===== config.mk =====
export PLATFORM = asap7
export DESIGN_NAME = des_iter_ctrl
export DESIGN_NICKNAME = d
export VERILOG_FILES = /design/src/rtl/des_iter_ctrl.sv
export SDC_FILE = /design/constraint.sdc
export NUM_CORES = 1
export LEC_CHECK = 0
export BUFFER_PORTS_ARGS = -buffer_cell BUFx2_ASAP7_75t_R
export CORE_AREA = 0.5 0.5 21.5 21.7
export CORNER = WC
export CTS_BUF_LIST = BUFx8_ASAP7_75t_R
export DETAILED_ROUTE_END_ITERATION = 12
export DIE_AREA = 0 0 22 22.2
export SYNTH_ARGS = -nofsm -noshare
export SYNTH_HDL_FRONTEND = slang
export SYNTH_SLANG_ARGS = --single-unit

===== constraint.sdc =====
# times in ps, capacitances in fF
create_clock -name clk -period 891 [get_ports clk]
set_input_delay 178.2 -clock clk [delete_from_list [all_inputs] [get_ports clk]]
set_output_delay 178.2 -clock clk [all_outputs]
set_load 2 [all_outputs]

===== src/rtl/des_iter_ctrl.sv =====
// rtl/des_iter_ctrl.sv - iterative DES sequencer: IP/FP, L/R rounds and on-the-fly key schedule
// The f-function is external; this block presents R and the round subkey and consumes f_res.
module des_iter_ctrl (
  input  logic        clk,
  input  logic        rst_n,
  input  logic        in_valid,
  output logic        in_ready,
  input  logic [63:0] in_data,
  input  logic [63:0] in_key,
  input  logic        in_decrypt,
  output logic        out_valid,
  input  logic        out_ready,
  output logic [63:0] out_data,
  output logic        busy,
  output logic [3:0]  round,
  output logic [31:0] f_r,
  output logic [47:0] f_key,
  input  logic [31:0] f_res
);

  localparam logic [1:0] S_IDLE  = 2'd0;
  localparam logic [1:0] S_ROUND = 2'd1;
  localparam logic [1:0] S_DONE  = 2'd2;

  // Tables use DES numbering: entry n is bit n counted from the MSB, first entry is output MSB.
  localparam int IP_T [64] = '{
    58, 50, 42, 34, 26, 18, 10, 2, 60, 52, 44, 36, 28, 20, 12, 4,
    62, 54, 46, 38, 30, 22, 14, 6, 64, 56, 48, 40, 32, 24, 16, 8,
    57, 49, 41, 33, 25, 17,  9, 1, 59, 51, 43, 35, 27, 19, 11, 3,
    61, 53, 45, 37, 29, 21, 13, 5, 63, 55, 47, 39, 31, 23, 15, 7
  };

  localparam int FP_T [64] = '{
    40, 8, 48, 16, 56, 24, 64, 32, 39, 7, 47, 15, 55, 23, 63, 31,
    38, 6, 46, 14, 54, 22, 62, 30, 37, 5, 45, 13, 53, 21, 61, 29,
    36, 4, 44, 12, 52, 20, 60, 28, 35, 3, 43, 11, 51, 19, 59, 27,
    34, 2, 42, 10, 50, 18, 58, 26, 33, 1, 41,  9, 49, 17, 57, 25
  };

  // PC1 never selects bits 8,16,...,64, which is what makes the parity bits irrelevant.
  localparam int PC1_T [56] = '{
    57, 49, 41, 33, 25, 17,  9,  1, 58, 50, 42, 34, 26, 18,
    10,  2, 59, 51, 43, 35, 27, 19, 11,  3, 60, 52, 44, 36,
    63, 55, 47, 39, 31, 23, 15,  7, 62, 54, 46, 38, 30, 22,
    14,  6, 61, 53, 45, 37, 29, 21, 13,  5, 28, 20, 12,  4
  };

  localparam int PC2_T [48] = '{
    14, 17, 11, 24,  1,  5,  3, 28, 15,  6, 21, 10,
    23, 19, 12,  4, 26,  8, 16,  7, 27, 20, 13,  2,
    41, 52, 31, 37, 47, 55, 30, 40, 51, 45, 33, 48,
    44, 49, 39, 56, 34, 53, 46, 42, 50, 36, 29, 32
  };

  function automatic logic [63:0] ip_perm(input logic [63:0] x);
    logic [63:0] y;
    logic [5:0]  idx;
    y = '0;
    for (int i = 0; i < 64; i++) begin
      idx = 6'(64 - IP_T[i]);
      y   = {y[62:0], x[idx]};
    end
    return y;
  endfunction

  function automatic logic [63:0] fp_perm(input logic [63:0] x);
    logic [63:0] y;
    logic [5:0]  idx;
    y = '0;
    for (int i = 0; i < 64; i++) begin
      idx = 6'(64 - FP_T[i]);
      y   = {y[62:0], x[idx]};
    end
    return y;
  endfunction

  function automatic logic [55:0] pc1_perm(input logic [63:0] x);
    logic [55:0] y;
    logic [5:0]  idx;
    y = '0;
    for (int i = 0; i < 56; i++) begin
      idx = 6'(64 - PC1_T[i]);
      y   = {y[54:0], x[idx]};
    end
    return y;
  endfunction

  function automatic logic [47:0] pc2_perm(input logic [55:0] x);
    logic [47:0] y;
    logic [5:0]  idx;
    y = '0;
    for (int i = 0; i < 48; i++) begin
      idx = 6'(56 - PC2_T[i]);
      y   = {y[46:0], x[idx]};
    end
    return y;
  endfunction

  function automatic logic [27:0] rot28(input logic [27:0] x, input logic [1:0] n, input logic right);
    logic [27:0] y;
    y = x;
    if (right) begin
      if (n == 2'd1) y = {x[0], x[27:1]};
      if (n == 2'd2) y = {x[1:0], x[27:2]};
    end else begin
      if (n == 2'd1) y = {x[26:0], x[27]};
      if (n == 2'd2) y = {x[25:0], x[27:26]};
    end
    return y;
  endfunction

  logic [1:0]  state;
  logic [3:0]  cnt;
  logic [31:0] l_q;
  logic [31:0] r_q;
  logic [55:0] cd_q;
  logic        decrypt_q;
  logic [63:0] out_data_q;
  logic [1:0]  rot_amt;
  logic [55:0] cd_rot;
  logic [31:0] r_next;

  // Decrypt walks the schedule backwards: round 0 uses the unrotated PC1 state (K16).
  always_comb begin
    rot_amt = 2'd2;
    if (cnt == 4'd0 || cnt == 4'd1 || cnt == 4'd8 || cnt == 4'd15) rot_amt = 2'd1;
    if (decrypt_q && cnt == 4'd0) rot_amt = 2'd0;
  end

  always_comb begin
    cd_rot = {rot28(cd_q[55:28], rot_amt, decrypt_q), rot28(cd_q[27:0], rot_amt, decrypt_q)};
    r_next = l_q ^ f_res;
  end

  assign f_key     = pc2_perm(cd_rot);
  assign f_r       = r_q;
  assign round     = (state == S_ROUND) ? cnt : 4'd0;
  assign in_ready  = (state == S_IDLE);
  assign out_valid = (state == S_DONE);
  assign busy      = (state != S_IDLE);
  assign out_data  = out_data_q;

  always_ff @(posedge clk or negedge rst_n) begin
    if (!rst_n) begin
      state      <= S_IDLE;
      cnt        <= 4'd0;
      l_q        <= '0;
      r_q        <= '0;
      cd_q       <= '0;
      decrypt_q  <= 1'b0;
      out_data_q <= '0;
    end else begin
      case (state)
        S_IDLE: begin
          if (in_valid) begin
            {l_q, r_q} <= ip_perm(in_data);
            cd_q       <= pc1_perm(in_key);
            decrypt_q  <= in_decrypt;
            cnt        <= 4'd0;
            state      <= S_ROUND;
          end
        end
        S_ROUND: begin
          l_q  <= r_q;
          r_q  <= r_next;
          cd_q <= cd_rot;
          cnt  <= cnt + 4'd1;
          if (cnt == 4'd15) begin
            // Final swap is undone here: FP is applied to {R16, L16}.
            out_data_q <= fp_perm({r_next, r_q});
            state      <= S_DONE;
          end
        end
        S_DONE: begin
          if (out_ready) state <= S_IDLE;
        end
        default: state <= S_IDLE;
      endcase
    end
  end

endmodule


==> results.sh, run 1 <==
export IMPL_drv_cap=0
export IMPL_p_leak_uw=1.85
export IMPL_cts_buffers=17
export IMPL_fin_skew_ps=7.71
export IMPL_numClockSinks=191
export IMPL_drt_iter0_drc=455
export IMPL_relSlewSlack=0.129
export IMPL_min_period_ps=835
export IMPL_endpoint_kind="output pin"
export IMPL_cts_root_buf="BUFx8"
export IMPL_grt_pass1_wl_mm=6.88
export IMPL_vdd_drop_max_mv=2.32
export IMPL_crit_buf_inv=2
export IMPL_finalSetupViolations=0
export IMPL_required_ps=713
export IMPL_cts_setup_buffers=0
export IMPL_wirelength_mm=4.54
export IMPL_holdWs_ps=78.0
export IMPL_via_per_inst=7.56
export IMPL_core_um2=441
export IMPL_synth_cell_types=30
export IMPL_cts_tree="done"
export IMPL_grtUsageTotal=0.111
export IMPL_gp_congestion=0.570
export IMPL_critical_path_endpoint="f_key[6]"
export IMPL_h_tree_depth=4
export IMPL_port_buffer_count=307
export IMPL_power_uw=1560
export IMPL_fill_cells=2396
export IMPL_synthTopCellsByArea="DFFASRHQNx1, AO21x1, OA21x2"
export IMPL_drive_gt1_frac=0.393
export IMPL_drcViolationCount=0
export IMPL_syn_cell_area_um2=178
export IMPL_clock_fmax_ghz=1.20
export IMPL_ff2ff_path_depth=6
export IMPL_grt_overflow_total=0
export IMPL_clk_latency_ps=98
export IMPL_grt_setup_unrepaired="no"
export IMPL_cts_hold_buffers_added=0
export IMPL_crit_start="cnt[1]"
export IMPL_cts_resized=0
export IMPL_async_flop_share=1.00
export IMPL_grt_pass1_vias=12700
export IMPL_ios=316
export IMPL_drt_pass1_iter_count=4
export IMPL_r2r_end="out_data[60]"
export IMPL_worstSetupPathType="reg -> out"
export IMPL_syn_to_final_growth_pct=15.9
export IMPL_die_area_um2=488
export IMPL_reg2reg_slack_ps=201
export IMPL_status="finished, final reports clean"
export IMPL_ys_flop_type="DFFASRHQNx1"
export IMPL_finalSetupTns_ps=0
export IMPL_die_h_um=22.2
export IMPL_cts_buffer_depth=2
export IMPL_syn_area_per_cell_um2=0.136
export IMPL_row_count=78
export IMPL_syn_inst=1308
export IMPL_instances_no_fill=1856
export IMPL_dp_hpwl_mm=3.02
export IMPL_start_util=0.404
export IMPL_synth_most_common_cell="DFFASRHQNx1"
export IMPL_p_per_area_nw_per_um2=7540
export IMPL_yosysTopAreaCellShare=0.406
export IMPL_clk_pin_slew_ps=29
export IMPL_max_stage_delay_ps=141
export IMPL_crit_cells=6
export IMPL_hold_path_class="in -> async"
export IMPL_antenna_cells=0
export IMPL_yosysWarnings=1
export IMPL_yosysTopAreaCell="DFFASRHQNx1"
export IMPL_crit_arrival_ps=657
export IMPL_seq_area_frac_synth=0.406
export IMPL_crit_path_start_kind="flop"
export IMPL_drtAntennaViolNets=0
export IMPL_cp_top_family="compound AO/OA/AOI/OAI gates"
export IMPL_worst_path_max_fanout=57
export IMPL_fin_crit_sh=0.938
export IMPL_vias=14000
export IMPL_critPathSlowestCell="DFFASRHQNx1"
export IMPL_worstMarginPinSlew_ps=279
export IMPL_grt_max_degree=89
export IMPL_timing_final_max_slew_violations=0
export IMPL_hold_violations=0
export IMPL_synth_commonest_cells="DFFASRHQNx1, INVx1, AO21x1, NAND2x1, OA21x2"
export IMPL_ys_seq_elements=191
export IMPL_routedWlPerCell_um=2.44
export IMPL_cp_cell_sequence="OR4x1 -> OA21x2 -> BUFx6f -> AO221x1 -> OA22x2 -> BUFx2"
export IMPL_regToRegStartpoint="cnt[1]"
export IMPL_placedCellCount=1824
export IMPL_final_nets=1852
export IMPL_fp_dieW_um=22
==> sequential cells by signal, indices dropped and copies added, names as in the netlist <==
register and cells:
f_r 32, l_q 32, state 2, cd_q 56, decrypt_q 1, cnt 4
out_data 64
==> layer usage <==
layer  track usage  wire, um
M2           0.271      1770
M3           0.217      2150
M4          0.0282       440
M5          0.0328       182
M6               0         0
M7               0         0
==> cell families after synthesis <==
| kind of cell | synth area share |
|---|---|
| compound gates | 0.321 |
| buf+inv | 0.121 |
| simple gates | 0.122 |
| flops | 0.406 |
| xor+xnor | 0.0297 |
| other cells | 0.000245 |
==> placed cells by master, fill, tap and decap left out, types with 4 or more instances in the layout <==
cell	synthesis	final
AO21x1	134	134
AND3x1	36	36
BUFx8	0	20
NAND2x1	120	120
OR3x1	51	51
OAI21x1	15	15
AO221x1	54	54
OA22x2	52	52
TIEHIx1	1	191
OA211x2	78	78
AOI21x1	33	33
BUFx3	14	5
AND2x2	28	28
XNOR2x2	25	25
BUFx6f	14	6
OA21x2	110	110
BUFx2	99	313
INVx1	170	168
NOR2x1	8	8
XOR2x2	8	8
INVx4	0	5
OR2x2	4	4
DFFASRHQNx1	191	191
AO22x1	24	24
==> how the worst min path moves through the flow <==
stage / start / endpoint / slack (ps) / cells after the start
2_1_floorplan: f_r[0] / f_r[0] / 83 / 1
3_3_place_gp: l_q[7] / l_q[7] / 86 / 1
3_5_place_dp: f_r[6] / f_r[6] / 86 / 1
4_1_cts: rst_n / l_q[6] / 86 / 1
5_1_grt: rst_n / f_r[6] / 72 / 1
6_report: rst_n / l_q[6] / 78 / 1
==> through the flow <==
stage,util,cell area [um^2],setup slack (ps)
5_1_grt,0.468,207,38.2
2_1_floorplan,-,187,236
3_5_place_dp,0.457,202,179
3_3_place_gp,0.457,202,176
4_1_cts,0.468,207,62.6
6_report,0.468,207,55.5
==> cell type report <==
class	instances	area [um^2]	share of cell area
multi-input cells	788	84.4	0.408
flip-flops and latches	191	72.4	0.350
repair buffers	328	24.7	0.119
tie cells	191	8.35	0.0404
inverters	170	7.51	0.0363
well taps	156	4.55	0.0220
clock buffers	19	3.32	0.0161
clock inverters	13	1.47	0.00713
==> power by group <==
group	switching [uW]	total, uW	internal [uW]
combinational	486	987	500
sequential	67.5	431	363
clock	77.8	141	63.1
No activity file was read; power rests on OpenSTA's default activity.
==> run 2: changes to the inputs <==
--- a/config.mk
+++ b/config.mk
@@ -11,6 +11,7 @@
 export CTS_BUF_LIST = BUFx8_ASAP7_75t_R
 export DETAILED_ROUTE_END_ITERATION = 12
 export DIE_AREA = 0 0 22 22.2
+export RECOVER_POWER = 25
 export SYNTH_ARGS = -nofsm -noshare
 export SYNTH_HDL_FRONTEND = slang
 export SYNTH_SLANG_ARGS = --single-unit
==> run 2 against run 1 <==
Effect of this change:
- worst setup slack is essentially flat
- the flow now finishes with violations (max-slew violations)
- critical endpoint unchanged
- flip-flop and latch count is the same
- final area is essentially flat
- largest cell class unchanged
==> results.sh, run 2 (synthesis gave the netlist of run 1 again) <==
export IMPL_clk_latency_ps=98
export IMPL_crit_arrival_ps=657
export IMPL_timing_final_max_slew_violations=191
export IMPL_start_util=0.404
export IMPL_fin_skew_ps=7.71
export IMPL_drtAntennaViolNets=0
export IMPL_row_count=78
export IMPL_hold_path_class="reg -> reg"
export IMPL_grtUsageTotal=0.111
export IMPL_die_area_um2=488
export IMPL_layout_common_cells="BUFx2, DFFASRHQNx1, TIEHIx1"
export IMPL_power_frac_clock=0.090
export IMPL_postLayoutCoreUtil=0.468
export IMPL_max_stage_delay_ps=141
export IMPL_final_nets=1852
export IMPL_cts_setup_buffers=0
export IMPL_syn_to_final_growth_pct=15.8
export IMPL_p_leak_uw=1.84
export IMPL_finalSetupViolations=0
export IMPL_power_uw=1560
export IMPL_crit_path_start_kind="flop"
export IMPL_status="finished, violations left"
export IMPL_detailroute_wirelength_m4_um=440
export IMPL_relSlewSlack=-0.677
export IMPL_min_period_ps=835
export IMPL_port_buffer_count=307
export IMPL_wirelength_mm=4.54
export IMPL_cts_tree="done"
export IMPL_instances_no_fill=1856
export IMPL_cts_buffer_depth=2
export IMPL_clock_fmax_ghz=1.20
export IMPL_finalSetupTns_ps=0
export IMPL_antenna_cells=0
export IMPL_drcViolationCount=0
export IMPL_die_h_um=22.2
export IMPL_largest_reg_flops=64
export IMPL_grt_pass1_wl_mm=6.88
export IMPL_endpoint_kind="output pin"
export IMPL_core_um2=441
export IMPL_ios=316
export IMPL_drt_pass1_iter_count=4
export IMPL_clk_pin_slew_ps=29
export IMPL_dp_hpwl_mm=3.02
export IMPL_worstMarginPinSlew_ps=536
export IMPL_required_ps=713
export IMPL_fin_crit_sh=0.938
export IMPL_grt_pass1_vias=12700
export IMPL_gp_congestion=0.570
export IMPL_hold_violations=0
export IMPL_seqPwrFrac=0.277
export IMPL_grt_max_degree=89
export IMPL_violations="max-slew violations"
export IMPL_routedWlPerCell_um=2.44
export IMPL_p_comb_frac=0.633
export IMPL_vdd_drop_max_mv=2.32
export IMPL_seqCellArea_um2=72.4
export IMPL_cts_resized=0
export IMPL_cts_root_buf="BUFx8"
export IMPL_p_per_area_nw_per_um2=7550
export IMPL_multiInputGateArea_um2=84.4
export IMPL_cp_cell_sequence="OR4x1 -> OA21x2 -> BUFx6f -> AO221x1 -> OA22x2 -> BUFx2"
export IMPL_cts_hold_buffers_added=0
export IMPL_critPathSlowestCell="DFFASRHQNx1"
export IMPL_p_int_uw=926
export IMPL_placedCellCount=1824
export IMPL_worst_path_max_fanout=57
export IMPL_worstSetupPathType="reg -> out"
export IMPL_grt_overflow_total=0
export IMPL_fill_cells=2397
export IMPL_grt_setup_unrepaired="no"
export IMPL_drv_cap=0
export IMPL_cts_buffers=17
export IMPL_route_m3_wl_mm=2.15
export IMPL_holdWs_ps=85.2
export IMPL_drt_iter0_drc=455
export IMPL_switchingPower_uw=631
export IMPL_fp_dieW_um=22
export IMPL_via_per_inst=7.56
export IMPL_h_tree_depth=4
export IMPL_numClockSinks=191
export IMPL_swShare=0.405
export IMPL_drive_gt1_frac=0.393
export IMPL_m2_length_mm=1.77
export IMPL_reg2reg_slack_ps=201
export IMPL_vias=14000
export IMPL_layout_commonest_cell="BUFx2"
[run 2: changes by cell type in the layout (fill, tap and decap cells not counted)]
cell	before	now
BUFx8	20	19
BUFx3	5	4
BUFx6f	6	5
BUFx2	313	316
[run 2: power by group through the flow]
stage | clock network [uW] | registers (uW) | logic (uW)
after floorplan | 0 | 425 | 889
after global placement | 0 | 435 | 984
after detailed placement | 0 | 436 | 986
after CTS | 144 | 431 | 991
after global routing | 149 | 438 | 1040
final | 141 | 431 | 987
[run 2: layer usage]
metal / vias to the layer above / GRT usage / part of all wire
M2: 7831 / 0.271 / 0.39
M1: 5040 / - / -
M6: 0 / 0 / 0
M5: 0 / 0.0328 / 0.040
M4: 200 / 0.0282 / 0.097
M3: 966 / 0.217 / 0.47
M7: - / 0 / 0
[run 2: worst max-delay path: cells and delay by family (launching register included)]
kind | cells | cell delay (ps)
AOI/OAI and AO/OA | 3 | 190
DFF | 1 | 141
and+or+nand+nor | 1 | 100
buffers and inverters | 2 | 103
[run 2: worst paths after layout]
| kind | startpoint | end | cells after the start |
|---|---|---|---|
| worst max-delay path | cnt[1] | f_key[6] | 6 |
| worst min-delay path | f_r[6] | f_r[6] | 1 |
| worst max register to register | cnt[1] | out_data[60] | 6 |
| worst min register to register | f_r[6] | f_r[6] | 1 |
| max in group asynchronous | rst_n | out_data[32] | 2 |
| min in group asynchronous | rst_n | l_q[6] | 1 |
[run 2: final cells by class]
| cell class | count | share of cell area |
|---|---|---|
| flip-flops and latches | 191 | 0.351 |
| multi-input cells | 788 | 0.409 |
| tie cells | 191 | 0.0405 |
| clock buffers | 19 | 0.0161 |
| inverters | 170 | 0.0364 |
| clock inverters | 13 | 0.00713 |
| well taps | 156 | 0.0220 |
| repair buffers | 328 | 0.119 |
[run 2: per-stage QoR]
step / setup slack (ps) / area [um^2]
2_1_floorplan: 236 / 187
3_3_place_gp: 176 / 202
3_5_place_dp: 179 / 202
4_1_cts: 62.6 / 207
5_1_grt: 38.2 / 206
6_report: 55.5 / 206
==> run 3: changes to the inputs <==
==> constraint.sdc (replaced) <==
# times in ps, capacitances in fF
create_clock -name clk -period 891 [get_ports clk]
set_input_delay 178.2 -clock clk [delete_from_list [all_inputs] [get_ports clk]]
set_output_delay 178.2 -clock clk [all_outputs]
set_load 1 [all_outputs]
==> run 3 against run 2 <==
Effect of this change:
- the flow still finishes with violations (max-slew violations)
- sequential share of layout area is essentially flat
- register-to-register slack improved by 71 ps
- first-iteration DRC count down 28%
- core utilization is 0.056 points higher
- final area rose by 0.12%
- global-route usage increased by 0.16 points
- critical path type unchanged
- sequential power about the same
- critical endpoint unchanged
- hold slack better by 0.31 ps
- clock skew up 0.93 ps
- count of clock-buffer cells in the layout did not move
- largest cell class unchanged
==> results.sh, run 3 (synthesis gave the netlist of run 1 again) <==
export IMPL_vias=14100
export IMPL_antenna_cells=0
export IMPL_clock_fmax_ghz=1.18
export IMPL_crit_arrival_ps=673
export IMPL_finalSetupTns_ps=0
export IMPL_layout_common_cells="BUFx2, DFFASRHQNx1, TIEHIx1"
export IMPL_hold_path_class="reg -> reg"
export IMPL_fp_dieW_um=22
export IMPL_status="finished, violations left"
export IMPL_m2_length_mm=1.77
export IMPL_worstMarginPinSlew_ps=524
export IMPL_critPathSlowestCell="DFFASRHQNx1"
export IMPL_p_leak_uw=1.84
export IMPL_ff2ff_path_depth=5
export IMPL_route_m3_wl_mm=2.19
export IMPL_largest_reg_flops=64
export IMPL_cts_buffers=17
export IMPL_ios=316
export IMPL_drive_gt1_frac=0.394
export IMPL_die_h_um=22.2
export IMPL_cp_cell_sequence="OR4x1 -> OA21x2 -> BUFx6f -> AO221x1 -> OA22x2 -> BUFx2"
export IMPL_multiInputGateArea_um2=84.4
export IMPL_grt_max_degree=83
export IMPL_critical_path_endpoint="f_key[6]"
export IMPL_clk_latency_ps=102
export IMPL_final_nets=1854
export IMPL_min_period_ps=851
export IMPL_required_ps=713
export IMPL_finalSetupViolations=0
export IMPL_worstSetupPathType="reg -> out"
export IMPL_grt_overflow_total=0
export IMPL_drv_cap=0
export IMPL_via_per_inst=7.57
export IMPL_h_tree_depth=4
export IMPL_max_stage_delay_ps=138
export IMPL_drt_pass1_iter_count=4
export IMPL_detailroute_wirelength_m4_um=467
export IMPL_core_um2=441
export IMPL_hold_violations=0
export IMPL_grt_pass1_vias=12600
export IMPL_gp_congestion=0.568
export IMPL_fill_cells=2368
export IMPL_crit_path_start_kind="flop"
export IMPL_die_area_um2=488
export IMPL_cts_tree="done"
export IMPL_timing_final_max_slew_violations=196
export IMPL_cts_resized=0
export IMPL_endpoint_kind="output pin"
export IMPL_violations="max-slew violations"
export IMPL_row_count=78
export IMPL_seqCellArea_um2=72.4
export IMPL_place_ws_ps=161
export IMPL_routedWlPerCell_um=2.46
export IMPL_cts_buffer_depth=2
export IMPL_wirelength_mm=4.57
export IMPL_drt_iter0_drc=327
export IMPL_drcViolationCount=0
export IMPL_drtAntennaViolNets=0
export IMPL_layout_commonest_cell="BUFx2"
export IMPL_cts_hold_buffers_added=0
export IMPL_r2r_end="out_data[52]"
export IMPL_dp_hpwl_mm=3.05
export IMPL_p_per_area_nw_per_um2=7330
export IMPL_regToRegStartpoint="cnt[1]"
export IMPL_cts_root_buf="BUFx8"
export IMPL_clk_pin_slew_ps=30
export IMPL_reg2reg_slack_ps=272
export IMPL_grt_setup_unrepaired="no"
export IMPL_fin_crit_sh=0.955
export IMPL_numClockSinks=191
export IMPL_cts_setup_buffers=0
export IMPL_port_buffer_count=307
export IMPL_crit_start="cnt[1]"
export IMPL_start_util=0.404
export IMPL_setup_slack_ps=40.3
export IMPL_syn_to_final_growth_pct=15.9
export IMPL_grtUsageTotal=0.113
export IMPL_worst_path_max_fanout=56
export IMPL_vdd_drop_max_mv=2.60
export IMPL_relSlewSlack=-0.638
export IMPL_fin_skew_ps=8.64
export IMPL_grt_pass1_wl_mm=6.89
## run 3: metrics by stage
step	total power, uW	util	cells	hold WS (ps)	cell area, um^2
CTS	1520	0.469	1858	74.5	207
finish	1510	0.468	1858	85.5	207
floorplan	1270	-	1498	83.2	187
detailed placement	1370	0.457	1826	86.8	202
global placement	1370	0.457	1826	85.7	202
global route	1580	0.468	1858	88.3	207
## run 3: cell type report
cell class	count	area share
tap	156	0.0220
tie	191	0.0404
multi-input combinational	788	0.408
timing repair buffer	330	0.118
clock buffer	19	0.0161
sequential	191	0.350
inverter	170	0.0363
clock inverter	13	0.00832
## run 3: where the power goes
part	internal, uW	switching (uW)	total, uW
Combinational	498	442	941
Clock	63.6	79.1	143
Sequential	363	67.1	431
## run 3: how the worst min path moves through the flow
stage	startpoint	end	slack, ps	cells past startpoint
floorplan	f_r[0]	f_r[0]	83	1
global placement	f_r[4]	f_r[4]	86	1
detailed placement	f_r[4]	f_r[4]	87	1
CTS	rst_n	f_r[6]	74	1
global route	f_r[7]	f_r[7]	88	1
finish	f_r[7]	f_r[7]	85	1
## run 3: worst max-delay path, delay by kind of cell, from the launching register on
family | cells | cell delay [ps]
flip-flops | 1 | 138
AND/OR/NAND/NOR | 1 | 101
buffers and inverters | 2 | 109
AO/OA/AOI/OAI | 3 | 200
## run 3: routing by layer
layer,global-route usage,vias up,part of all wire
M7,0,-,0
M6,0,0,0
M5,0.0272,0,0.031
M4,0.0423,194,0.10
M3,0.220,948,0.48
M2,0.267,7872,0.39
M1,-,5044,-
